## src/rtl/pipe_hazard_ctrl_pkg.sv

```systemverilog
// Shared types for the pipeline hazard controller: FSM states, register index
// type, the hard-wired zero register and the EX->ID dependency test.
package pipe_ctrl_pkg;

  typedef enum logic [1:0] {
    RUN   = 2'd0,
    BR2   = 2'd1,
    MWAIT = 2'd2,
    HALT  = 2'd3
  } state_e;

  typedef logic [4:0] reg_idx_t;

  localparam reg_idx_t REG_ZERO = 5'd0;

  // True when the EX destination feeds a source operand of the ID instruction.
  // Writes to $0 never create a dependency.
  function automatic logic reg_dep(input reg_idx_t wreg,
                                   input reg_idx_t rs,
                                   input reg_idx_t rt,
                                   input logic     uses_rt);
    return (wreg != REG_ZERO) && ((wreg == rs) || (uses_rt && (wreg == rt)));
  endfunction

endpackage

```

## src/rtl/pipe_hazard_ctrl_if.sv

```systemverilog
// Signal bundle between the 5-stage pipeline datapath and the hazard
// controller. master = pipeline side, slave = controller side.
interface pipe_hazard_ctrl_if;
  import pipe_ctrl_pkg::*;

  reg_idx_t    id_rs;
  reg_idx_t    id_rt;
  logic        id_uses_rt;
  logic        id_branch;
  logic        id_redirect;
  logic        ex_regwrite;
  logic        ex_memtoreg;
  reg_idx_t    ex_wreg;
  logic        mem_req;
  logic        mem_ready;
  logic        dbg_run;
  logic        dbg_step;

  logic        pc_stall;
  logic        ifid_stall;
  logic        idex_stall;
  logic        exmem_stall;
  logic        ifid_clear;
  logic        idex_clear;
  logic        memwb_clear;
  logic        mem_err;
  logic [15:0] stall_cnt;

  modport master (
    output id_rs, id_rt, id_uses_rt, id_branch, id_redirect,
           ex_regwrite, ex_memtoreg, ex_wreg, mem_req, mem_ready,
           dbg_run, dbg_step,
    input  pc_stall, ifid_stall, idex_stall, exmem_stall,
           ifid_clear, idex_clear, memwb_clear, mem_err, stall_cnt
  );

  modport slave (
    input  id_rs, id_rt, id_uses_rt, id_branch, id_redirect,
           ex_regwrite, ex_memtoreg, ex_wreg, mem_req, mem_ready,
           dbg_run, dbg_step,
    output pc_stall, ifid_stall, idex_stall, exmem_stall,
           ifid_clear, idex_clear, memwb_clear, mem_err, stall_cnt
  );

endinterface

```

## src/rtl/pipe_hazard_ctrl_mem_timer.sv

```systemverilog
// Data-memory wait timer: counts frozen cycles, flags the timeout while the
// controller is waiting, and keeps a sticky error flag until reset.
module hazard_mem_timer #(
  parameter int unsigned MEM_TIMEOUT = 255
) (
  input  logic clk,
  input  logic rst,
  input  logic in_wait_i,
  input  logic count_i,
  input  logic clear_i,
  output logic timeout_o,
  output logic mem_err_o
);

  localparam logic [7:0] LIMIT = 8'(MEM_TIMEOUT);

  logic [7:0] cnt_q;
  logic       err_q;

  assign timeout_o = in_wait_i && (cnt_q >= LIMIT);
  assign mem_err_o = err_q;

  // Wait counter: cleared when the wait ends, otherwise counts frozen cycles.
  always_ff @(posedge clk or posedge rst) begin
    if (rst) begin
      cnt_q <= '0;
    end else if (clear_i) begin
      cnt_q <= '0;
    end else if (count_i) begin
      cnt_q <= cnt_q + 8'd1;
    end
  end

  // Sticky timeout error, only reset clears it.
  always_ff @(posedge clk or posedge rst) begin
    if (rst) begin
      err_q <= 1'b0;
    end else if (timeout_o) begin
      err_q <= 1'b1;
    end
  end

endmodule

```

## src/rtl/pipe_hazard_ctrl.sv

```systemverilog
// Stall/flush sequencer for the 5-stage MIPS pipeline. Resolves load-use,
// branch-in-ID and multi-cycle data-memory hazards. Debug single-stepping is
// built in when HAZARD_DBG_STEP_EN is defined.
module pipe_hazard_ctrl
  import pipe_ctrl_pkg::*;
#(
  parameter int unsigned MEM_TIMEOUT = 255
) (
  input  logic               clk,
  input  logic               rst,
  pipe_hazard_ctrl_if.slave  hz
);

  state_e      state_q, state_d;
  state_e      saved_q, saved_d;
  state_e      eval_state;
  state_e      rest_state;
  logic [15:0] stall_cnt_q;

  logic mfreeze, dep, lu_hit, alu_hit;
  logic in_wait, timeout, frz, dbg_halt, mem_err;
  logic pc_s, ifid_s, idex_s, exmem_s, ifid_c, idex_c, memwb_c;

  assign mfreeze = hz.mem_req & ~hz.mem_ready;
  assign dep     = reg_dep(hz.ex_wreg, hz.id_rs, hz.id_rt, hz.id_uses_rt);
  assign lu_hit  = hz.ex_memtoreg & dep;
  assign alu_hit = hz.ex_regwrite & ~hz.ex_memtoreg & hz.id_branch & dep;
  assign in_wait = (state_q == MWAIT);
  // The timeout cycle drops the access, so it is no longer a frozen cycle.
  assign frz     = mfreeze & ~timeout;

`ifdef HAZARD_DBG_STEP_EN
  logic step_q;
  logic step_edge;

  // Previous dbg_step level for rising-edge detection.
  always_ff @(posedge clk or posedge rst) begin
    if (rst) begin
      step_q <= 1'b0;
    end else begin
      step_q <= hz.dbg_step;
    end
  end

  assign step_edge  = hz.dbg_step & ~step_q;
  assign dbg_halt   = ~hz.dbg_run & ~step_edge;
  assign rest_state = hz.dbg_run ? RUN : HALT;
`else
  logic unused_dbg;
  assign unused_dbg = hz.dbg_run ^ hz.dbg_step;
  assign dbg_halt   = 1'b0;
  assign rest_state = RUN;
`endif

  hazard_mem_timer #(
    .MEM_TIMEOUT (MEM_TIMEOUT)
  ) u_timer (
    .clk       (clk),
    .rst       (rst),
    .in_wait_i (in_wait),
    .count_i   (frz),
    .clear_i   (in_wait & ~frz),
    .timeout_o (timeout),
    .mem_err_o (mem_err)
  );

  // Hazard priority and next state. On the cycle a memory wait ends, the
  // rules of the state that was interrupted apply (RUN after a timeout), so
  // a hazard hidden behind the freeze is resolved on release.
  always_comb begin
    eval_state = state_q;
    if (state_q == MWAIT) begin
      eval_state = timeout ? RUN : saved_q;
    end
    state_d = state_q;
    saved_d = saved_q;
    pc_s    = 1'b0;
    ifid_s  = 1'b0;
    idex_s  = 1'b0;
    exmem_s = 1'b0;
    ifid_c  = 1'b0;
    idex_c  = 1'b0;
    memwb_c = 1'b0;
    if (frz) begin
      pc_s    = 1'b1;
      ifid_s  = 1'b1;
      idex_s  = 1'b1;
      exmem_s = 1'b1;
      memwb_c = 1'b1;
      if (!in_wait) begin
        saved_d = state_q;
        state_d = MWAIT;
      end
    end else begin
      memwb_c = timeout;
      // BR2 is never interrupted by a halt: its extra stall must complete.
      if ((eval_state != BR2) && dbg_halt) begin
        pc_s    = 1'b1;
        ifid_s  = 1'b1;
        idex_s  = 1'b1;
        exmem_s = 1'b1;
        state_d = HALT;
      end else if ((eval_state == BR2) || lu_hit || alu_hit) begin
        pc_s    = 1'b1;
        ifid_s  = 1'b1;
        idex_c  = 1'b1;
        state_d = ((eval_state != BR2) && lu_hit && hz.id_branch) ? BR2 : rest_state;
      end else begin
        ifid_c  = hz.id_redirect;
        state_d = rest_state;
      end
    end
  end

  // FSM state and the state to resume after a memory wait.
  always_ff @(posedge clk or posedge rst) begin
    if (rst) begin
      state_q <= RUN;
      saved_q <= RUN;
    end else begin
      state_q <= state_d;
      saved_q <= saved_d;
    end
  end

  // Saturating count of PC stall cycles.
  always_ff @(posedge clk or posedge rst) begin
    if (rst) begin
      stall_cnt_q <= '0;
    end else if (pc_s && (stall_cnt_q != '1)) begin
      stall_cnt_q <= stall_cnt_q + 16'd1;
    end
  end

  assign hz.pc_stall    = pc_s    & ~rst;
  assign hz.ifid_stall  = ifid_s  & ~rst;
  assign hz.idex_stall  = idex_s  & ~rst;
  assign hz.exmem_stall = exmem_s & ~rst;
  assign hz.ifid_clear  = ifid_c  & ~rst;
  assign hz.idex_clear  = idex_c  & ~rst;
  assign hz.memwb_clear = memwb_c & ~rst;
  assign hz.mem_err     = mem_err;
  assign hz.stall_cnt   = stall_cnt_q;

endmodule

```

## src/flat_wrapper.sv

```systemverilog
// flat-port wrapper written by rule: the top's interface ports become plain ports
module pipe_hazard_ctrl_flat import pipe_ctrl_pkg::*;
#(
  parameter int unsigned MEM_TIMEOUT = 255
)
  (clk, rst, hz_id_rs, hz_id_rt, hz_id_uses_rt, hz_id_branch, hz_id_redirect, hz_ex_regwrite, hz_ex_memtoreg, hz_ex_wreg, hz_mem_req, hz_mem_ready, hz_dbg_run, hz_dbg_step, hz_pc_stall, hz_ifid_stall, hz_idex_stall, hz_exmem_stall, hz_ifid_clear, hz_idex_clear, hz_memwb_clear, hz_mem_err, hz_stall_cnt);
  pipe_hazard_ctrl_if hz_i ();
  input  logic clk;
  input  logic rst;
  input wire logic [$bits(hz_i.id_rs)-1:0] hz_id_rs;
  input wire logic [$bits(hz_i.id_rt)-1:0] hz_id_rt;
  input wire logic [$bits(hz_i.id_uses_rt)-1:0] hz_id_uses_rt;
  input wire logic [$bits(hz_i.id_branch)-1:0] hz_id_branch;
  input wire logic [$bits(hz_i.id_redirect)-1:0] hz_id_redirect;
  input wire logic [$bits(hz_i.ex_regwrite)-1:0] hz_ex_regwrite;
  input wire logic [$bits(hz_i.ex_memtoreg)-1:0] hz_ex_memtoreg;
  input wire logic [$bits(hz_i.ex_wreg)-1:0] hz_ex_wreg;
  input wire logic [$bits(hz_i.mem_req)-1:0] hz_mem_req;
  input wire logic [$bits(hz_i.mem_ready)-1:0] hz_mem_ready;
  input wire logic [$bits(hz_i.dbg_run)-1:0] hz_dbg_run;
  input wire logic [$bits(hz_i.dbg_step)-1:0] hz_dbg_step;
  output wire logic [$bits(hz_i.pc_stall)-1:0] hz_pc_stall;
  output wire logic [$bits(hz_i.ifid_stall)-1:0] hz_ifid_stall;
  output wire logic [$bits(hz_i.idex_stall)-1:0] hz_idex_stall;
  output wire logic [$bits(hz_i.exmem_stall)-1:0] hz_exmem_stall;
  output wire logic [$bits(hz_i.ifid_clear)-1:0] hz_ifid_clear;
  output wire logic [$bits(hz_i.idex_clear)-1:0] hz_idex_clear;
  output wire logic [$bits(hz_i.memwb_clear)-1:0] hz_memwb_clear;
  output wire logic [$bits(hz_i.mem_err)-1:0] hz_mem_err;
  output wire logic [$bits(hz_i.stall_cnt)-1:0] hz_stall_cnt;
  assign hz_i.id_rs = hz_id_rs;
  assign hz_i.id_rt = hz_id_rt;
  assign hz_i.id_uses_rt = hz_id_uses_rt;
  assign hz_i.id_branch = hz_id_branch;
  assign hz_i.id_redirect = hz_id_redirect;
  assign hz_i.ex_regwrite = hz_ex_regwrite;
  assign hz_i.ex_memtoreg = hz_ex_memtoreg;
  assign hz_i.ex_wreg = hz_ex_wreg;
  assign hz_i.mem_req = hz_mem_req;
  assign hz_i.mem_ready = hz_mem_ready;
  assign hz_i.dbg_run = hz_dbg_run;
  assign hz_i.dbg_step = hz_dbg_step;
  assign hz_pc_stall = hz_i.pc_stall;
  assign hz_ifid_stall = hz_i.ifid_stall;
  assign hz_idex_stall = hz_i.idex_stall;
  assign hz_exmem_stall = hz_i.exmem_stall;
  assign hz_ifid_clear = hz_i.ifid_clear;
  assign hz_idex_clear = hz_i.idex_clear;
  assign hz_memwb_clear = hz_i.memwb_clear;
  assign hz_mem_err = hz_i.mem_err;
  assign hz_stall_cnt = hz_i.stall_cnt;
  pipe_hazard_ctrl #(.MEM_TIMEOUT(MEM_TIMEOUT)) u_core (.clk(clk), .rst(rst), .hz(hz_i));
endmodule
```

## config.mk

```make
export PLATFORM = asap7
export DESIGN_NAME = pipe_hazard_ctrl_flat
export DESIGN_NICKNAME = d
export VERILOG_FILES = /design/src/rtl/pipe_hazard_ctrl_pkg.sv /design/src/rtl/pipe_hazard_ctrl_if.sv /design/src/rtl/pipe_hazard_ctrl_mem_timer.sv /design/src/rtl/pipe_hazard_ctrl.sv /design/src/flat_wrapper.sv
export SDC_FILE = /design/constraint.sdc
export NUM_CORES = 1
export LEC_CHECK = 0
export BUFFER_PORTS_ARGS = -buffer_cell BUFx4_ASAP7_75t_R
export CAP_MARGIN = 20
export CORE_UTILIZATION = 38
export CORNER = BC
export CTS_CLUSTER_SIZE = 25
export DETAILED_ROUTE_END_ITERATION = 8
export HOLD_SLACK_MARGIN = 2.0
export REMOVE_ABC_BUFFERS = 1
export SYNTH_ARGS = -nofsm -noshare
export SYNTH_HDL_FRONTEND = slang
export SYNTH_HIERARCHICAL = 1
export SYNTH_MINIMUM_KEEP_SIZE = 0
export SYNTH_SLANG_ARGS = --single-unit
```

## constraint.sdc

```tcl
# times in ps, capacitances in fF
create_clock -name clk -period 410 [get_ports clk]
set_input_delay 102.5 -clock clk [delete_from_list [all_inputs] [get_ports clk]]
set_output_delay 102.5 -clock clk [all_outputs]
set_load 5 [all_outputs]
```

==> results of run 1 <==
-- kinds of logic (layout without fill, tap and decap cells) --
logic type / after synthesis / count (layout)
buffers and inverters: 38 / 96
flip-flops: 29 / 29
XOR/XNOR: 22 / 22
other: 2 / 29
AND/OR/NAND/NOR: 64 / 64
AO/OA/AOI/OAI: 21 / 21
-- through the flow --
stage               area [µm²]  hold slack, ps  power, mW  worst slack (ps)  utilization, %
finish                    34.1            37.6      0.346              12.6            53.7
global route              34.1            39.3      0.359            0.0204            53.7
CTS                       33.6            38.0      0.347              4.64            52.9
detailed placement        32.7            37.8      0.258              45.7            51.5
global placement          32.7            37.5      0.258              45.8            51.5
floorplan                 25.8            36.0      0.215             -17.5               -
-- critical path: cells and delay by family (launching register included) --
family                 cells  cell delay [ps]
AOI/OAI and AO/OA          2               49
buffers and inverters      3               42
DFF                        1               51
and+or+nand+nor            4              115
-- worst max path at each step --
stage	from	endpoint	cells past startpoint
6_report	u_core/u_timer/cnt_q[3]	hz_ifid_clear	9
2_1_floorplan	u_core/u_timer/cnt_q[3]	hz_ifid_stall	7
3_3_place_gp	hz_ex_wreg[2]	hz_ifid_clear	7
3_5_place_dp	hz_ex_wreg[2]	hz_ifid_clear	7
5_1_grt	u_core/u_timer/cnt_q[3]	hz_ifid_clear	9
4_1_cts	u_core/u_timer/cnt_q[3]	hz_ifid_clear	9
-- Yosys cell counts, types with 2 or more instances --
master | number | area [µm²]
AND3x1 | 6 | 0.525
NOR2x1 | 6 | 0.525
AO21x1 | 4 | 0.350
NAND2x1 | 3 | 0.262
OA21x2 | 8 | 0.816
TIEHIx1 | 2 | 0.0875
NOR3x1 | 2 | 0.321
AND2x2 | 10 | 0.875
OR5x1 | 9 | 1.05
BUFx6f | 2 | 0.292
AND5x1 | 2 | 0.233
XOR2x2 | 3 | 0.481
XNOR2x2 | 19 | 3.05
INVx1 | 31 | 1.36
BUFx2 | 4 | 0.292
OR4x1 | 8 | 0.816
OAI21x1 | 6 | 0.700
OR3x1 | 12 | 1.05
DFFASRHQNx1 | 29 | 11.0
-- layer usage --
| layer | GRT usage, % | vias up | wire, µm |
|---|---|---|---|
| M5 | 2.43 | 0 | 21 |
| M6 | 0 | 0 | 0 |
| M2 | 12.9 | 957 | 182 |
| M7 | 0 | - | 0 |
| M3 | 10.7 | 102 | 201 |
| M4 | 3.55 | 21 | 57 |
| M1 | - | 727 | - |
-- power groups by stage --
stage / Combinational (mW) / Sequential [mW] / Clock [mW]
after CTS: 0.129 / 0.127 / 0.0904
after global placement: 0.128 / 0.130 / 0
final: 0.130 / 0.127 / 0.0888
after floorplan: 0.0888 / 0.126 / 0
after detailed placement: 0.129 / 0.130 / 0
after global routing: 0.136 / 0.129 / 0.0943
-- sequential cells by signal, summed over array words and instances, names as in the netlist --
register	cells
u_core/u_timer/mem_err_o	1
u_core/saved_q	2
u_core/state_q	2
u_core/u_timer/cnt_q	8
u_core/hz.stall_cnt	16
-- area by class of cell --
cell class              instances  area [µm²]  share of cell area [%]
inverters                      31        1.36                    3.98
multi-input cells             107        12.2                    35.8
repair buffers                 57        5.67                    16.6
clock buffers                   8       0.904                    2.65
well taps                      58        1.69                    4.96
flip-flops and latches         29        11.0                    32.2
tie cells                      29        1.27                    3.72
==> flow_summary_export.csv, run 1 <==
group,metric,value,unit
run_status,status,"finished clean",
worst_setup_path,r2r_setup_slack,92,ps
synth,synth_comb_area_leader,"simple AND/OR/NAND/NOR gates",
die,core_area,63.4,µm²
synth,ys_seq_elements,29,
worst_setup_path,max_stage_delay,51,ps
placed_design,dp_hpwl,367,µm
synth,synth_seq_area_share,43.4,%
worst_setup_path,crit_type,"reg -> out",
routing,routedWlPerCell,1.45,µm
cts,clk_path_buf_depth,2,
power_and_ir_drop,p_switching,0.120,mW
grt,track_usage,5.97,%
synth,syn_area_per_cell,0.144,µm²
power_and_ir_drop,switching_share,34.7,%
final_layout,final_layout_size_suffix_gt1_share,42.9,%
worst_setup_path,path_cells,"OR5x1 > OR5x1 > INVx1 > INVx1 > AND5x1 > AO21x1 > AOI211x1 > AND3x1 > BUFx4",
min_path,hp-start,"u_core/u_timer/mem_err_o",
synth,synth_cells,176,
cts,cts_resized,0,
grt,overflow,0,
grt,grt_pass1_wl,778,µm
worst_setup_path,start_kind,"flip-flop",
timing,worst_slew_pin_slew,79.3,ps
cts,postCtsSetupRepairBufs,0,
synth,synth-simple-area-share,25.1,%
worst_setup_path,required,308,ps
power_and_ir_drop,power_density,10200,nW/µm²
routing,initialDrtViolationCount,34,
routing,drt-total-wl,462,µm
grt,first_global_vias,1731,
final_layout,fin_cells,319,
timing,fin_skew,3.69,ps
timing,hold_violations,0,
die,dieArea,103,µm²
power_and_ir_drop,seqPwrFrac,36.7,%
cts,clk_latency,37,ps
routing,ant_nets,0,
placed_design,place_congestion,0.516,
cts,cts_hold_buf,0,
final_layout,fillers,373,
worst_setup_path,worstPathArrival,295,ps
job,maxCapViolations,0,
timing,finalMaxSlewViolations,0,
cts,h-tree-depth,2,
die,dieWidth,10.2,µm
worst_setup_path,r2r-start,"u_core/u_timer/cnt_q[3]",
final_layout,final_common_cell,"BUFx4",
synth,synth-xor-area-share,13.9,%
cts,cts.root.buffer_cell,"BUFx2",
routing,vias_per_cell,5.66,
power_and_ir_drop,intPower,0.226,mW
power_and_ir_drop,power.share.clock,25.6,%
synth,synth_flop_cell,"DFFASRHQNx1",
synth,synth_cell_types,29,
die,dieHeight,10.2,µm
synth,synthesis.area,25.3,µm²
cts,cts_tree,"done",
min_path,whs_endpoint,"u_core/u_timer/mem_err_o",
timing,setup-tns-final,0,ps
synth,yosysWarnings,34,
power_and_ir_drop,leakage,18.5,nW
worst_setup_path,crit_slowest_cell,"DFFASRHQNx1",
cts,cts_sinks,29,
worst_setup_path,r2r_end,"u_core/hz.stall_cnt[7]",
worst_setup_path,path_max_fanout,4,
power_and_ir_drop,vdd_drop_max,1.85,mV
placed_design,dp_cells,305,
synth,synthAdderAreaFrac,0,%
final_layout,diodes,0,
cts,cts-buffers-inserted,5,
synth,async_flop_share,100,%
timing,final.period_utilization,96.9,%
timing,rsz0062_at_grt,"no",
routing,vias,1807,
worst_setup_path,ff2ff_path_depth,11,
final_layout,num-nets-final,286,
cts,clkSlewWorstSetupHoldPaths,19,ps
min_path,whs_path_depth,1,
final_layout,final_cell_mix,"47 x BUFx4, 31 x INVx1, 29 x DFFASRHQNx1, 29 x TIEHIx1, 19 x XNOR2x2",
grt,grt_max_degree,16,
worst_setup_path,crit_path_end_kind,"output port",
placed_design,io_buffer_count,47,
min_path,hp-class,"reg -> reg",
die,row_count,29,
synth,synth_compound_area_share,9.09,%
timing,fmax,2.52,GHz
timing,post-route-min-period,397,ps
die,start_util,40.0,%
routing,first_pass_iters,2,
die,io_pins,50,
timing,slew_headroom,75.2,%
routing,drc,0,
timing,setup_viol,0,
power_and_ir_drop,p_comb_share,37.7,%
final_layout,syn_to_final_growth,34.5,%
Power figures use the tool's default switching activity.
==> run 2, diff against run 1 <==
--- a/config.mk
+++ b/config.mk
@@ -6,12 +6,13 @@
 export NUM_CORES = 1
 export LEC_CHECK = 0
 export BUFFER_PORTS_ARGS = -buffer_cell BUFx4_ASAP7_75t_R
-export CAP_MARGIN = 20
-export CORE_UTILIZATION = 38
+export CAP_MARGIN = 30
+export CORE_UTILIZATION = 45
 export CORNER = BC
 export CTS_CLUSTER_SIZE = 25
 export DETAILED_ROUTE_END_ITERATION = 8
 export HOLD_SLACK_MARGIN = 2.0
+export PLACE_DENSITY = 0.7
 export REMOVE_ABC_BUFFERS = 1
 export SYNTH_ARGS = -nofsm -noshare
 export SYNTH_HDL_FRONTEND = slang
==> run 2 against run 1 <==
Compared with the run above:
- flip-flop and latch count stayed put
- final area is 2.8% lower
- final cell count is 3.4% lower
- die area is 13% lower
- register-to-register slack better by 9 ps
- global-route usage is 0.71 points higher
- critical path type unchanged
==> flow_summary_export.csv, run 2 (synthesis gave the netlist of run 1 again) <==
group,metric,value,unit
worst_setup_path,path_cells,"OR5x1 > OR5x1 > INVx1 > INVx1 > AND5x1 > AO21x1 > AOI211x1 > AND3x1 > BUFx4",
grt,overflow,0,
timing,worst_slew_pin_slew,55.2,ps
die,core_area,54.3,µm²
final_layout,fin_cells,308,
placed_design,place_congestion,0.514,
worst_setup_path,required,308,ps
timing,fmax,2.54,GHz
worst_setup_path,start_kind,"flip-flop",
worst_setup_path,crit_path_end_kind,"output port",
die,dieHeight,9.50,µm
cts,cts.root.buffer_cell,"BUFx2",
routing,initialDrtViolationCount,27,
routing,vias_per_cell,5.83,
timing,fin_skew,2.95,ps
worst_setup_path,crit_slowest_cell,"DFFASRHQNx1",
routing,top_layer,"M5",
power_and_ir_drop,power_density,9780,nW/µm²
worst_setup_path,crit_type,"reg -> out",
die,dieWidth,9.50,µm
routing,first_pass_iters,3,
placed_design,placed_area,32.5,µm²
die,io_pins,50,
final_layout,syn_to_final_growth,30.8,%
final_layout,diodes,0,
final_layout,fillers,322,
routing,wl_m2,171,µm
cts,cts_tree,"done",
timing,finalMaxSlewViolations,0,
die,row_count,27,
cts,cts-buffers-inserted,5,
timing,final.period_utilization,96.1,%
worst_setup_path,worstPathArrival,291,ps
final_layout,final_common_cell,"BUFx4",
timing,setup_slack,16.0,ps
timing,rsz0062_at_grt,"no",
run_status,status,"finished clean",
routing,dr_wl_m4,52,µm
final_layout,final_cell_mix,"47 x BUFx4, 31 x INVx1, 29 x DFFASRHQNx1, 29 x TIEHIx1, 19 x XNOR2x2",
routing,routedWlPerCell,1.51,µm
cts,clk_path_buf_depth,2,
grt,track_usage,6.68,%
grt,grt_max_degree,21,
placed_design,dp_cells,300,
cts,cts_sinks,29,
worst_setup_path,ff2ff_path_depth,10,
final_layout,final_layout_size_suffix_gt1_share,41.3,%
cts,cts_resized,0,
cts,h-tree-depth,2,
min_path,hp-class,"reg -> reg",
min_path,whs_path_depth,1,
routing,vias,1796,
die,start_util,46.6,%
routing,ant_nets,0,
power_and_ir_drop,p_total,0.324,mW
routing,drc,0,
timing,slew_headroom,82.8,%
grt,first_global_vias,1682,
placed_design,io_buffer_count,47,
timing,setup_viol,0,
worst_setup_path,path_max_fanout,3,
cts,postCtsSetupRepairBufs,0,
routing,wl_m3,225,µm
placed_design,dp_worst_setup_slack,54.0,ps
die,dieArea,90.3,µm²
cts,cts_hold_buf,0,
placed_design,dp_hpwl,364,µm
final_layout,largest_register_ffs,16,
final_layout,final_cell_area,33.1,µm²
cts,clkSlewWorstSetupHoldPaths,20,ps
grt,grt_pass1_wl,766,µm
final_layout,num-nets-final,279,
timing,hold_violations,0,
routing,drt-total-wl,464,µm
cts,clk_latency,36,ps
final_layout,fin_util,61.0,%
worst_setup_path,max_stage_delay,52,ps
timing,post-route-min-period,394,ps
job,maxCapViolations,0,
power_and_ir_drop,leakage,17.4,nW
power_and_ir_drop,vdd_drop_max,2.04,mV
==> run 2: cell types whose count changed in the layout (fill, tap and decap cells not counted) <==
| cell | delta |
|---|---|
| INVx3 | +1 |
| BUFx3 | -7 |
| BUFx12 | -2 |
| BUFx8 | +1 |
==> run 2: path summary, 6_finish.rpt <==
| path | start | to | slack (ps) |
|---|---|---|---|
| max | u_core/u_timer/cnt_q[5] | hz_ifid_clear | 16 |
| min | u_core/u_timer/mem_err_o | u_core/u_timer/mem_err_o | 38 |
| max reg2reg | u_core/u_timer/cnt_q[5] | u_core/hz.stall_cnt[3] | 101 |
| min reg2reg | u_core/u_timer/mem_err_o | u_core/u_timer/mem_err_o | 38 |
| max in group asynchronous | rst | u_core/hz.stall_cnt[5] | 283 |
| min in group asynchronous | rst | u_core/saved_q[0] | 81 |
==> run 2: power breakdown <==
part	internal (mW)	leakage, nW	switching (mW)
Sequential	0.103	3.17	0.0241
Clock	0.0316	0.462	0.0373
Combinational	0.0682	13.7	0.0594
==> run 2: stage by stage <==
| step | hold slack (ps) | setup TNS, ps |
|---|---|---|
| 4_1_cts | 38.1 | 0 |
| 3_5_place_dp | 37.8 | 0 |
| 5_1_grt | 39.4 | 0 |
| 6_report | 37.8 | 0 |
| 2_1_floorplan | 36.0 | -34.9 |
| 3_3_place_gp | 37.7 | 0 |
==> run 2: layer usage <==
metal,up-vias,track usage [%]
M7,-,0
M5,0,2.21
M2,957,14.0
M3,105,13.1
M4,21,3.54
M6,0,0
M1,713,-
==> run 2: final cells by class <==
type,count,area (µm²),share of cell area [%]
tie cells,29,1.27,3.83
clock buffers,7,0.612,1.85
inverters,31,1.36,4.09
multi-input cells,107,12.2,36.8
well taps,54,1.57,4.75
flip-flops and latches,29,11.0,33.2
clock inverters,1,0.0729,0.220
repair buffers,50,5.06,15.3
==> run 2: critical path: cells and delay by family (launching register included) <==
kind / cells / cell delay (ps)
compound gates: 2 / 45
flops: 1 / 52
buf+inv: 3 / 42
simple gates: 4 / 114
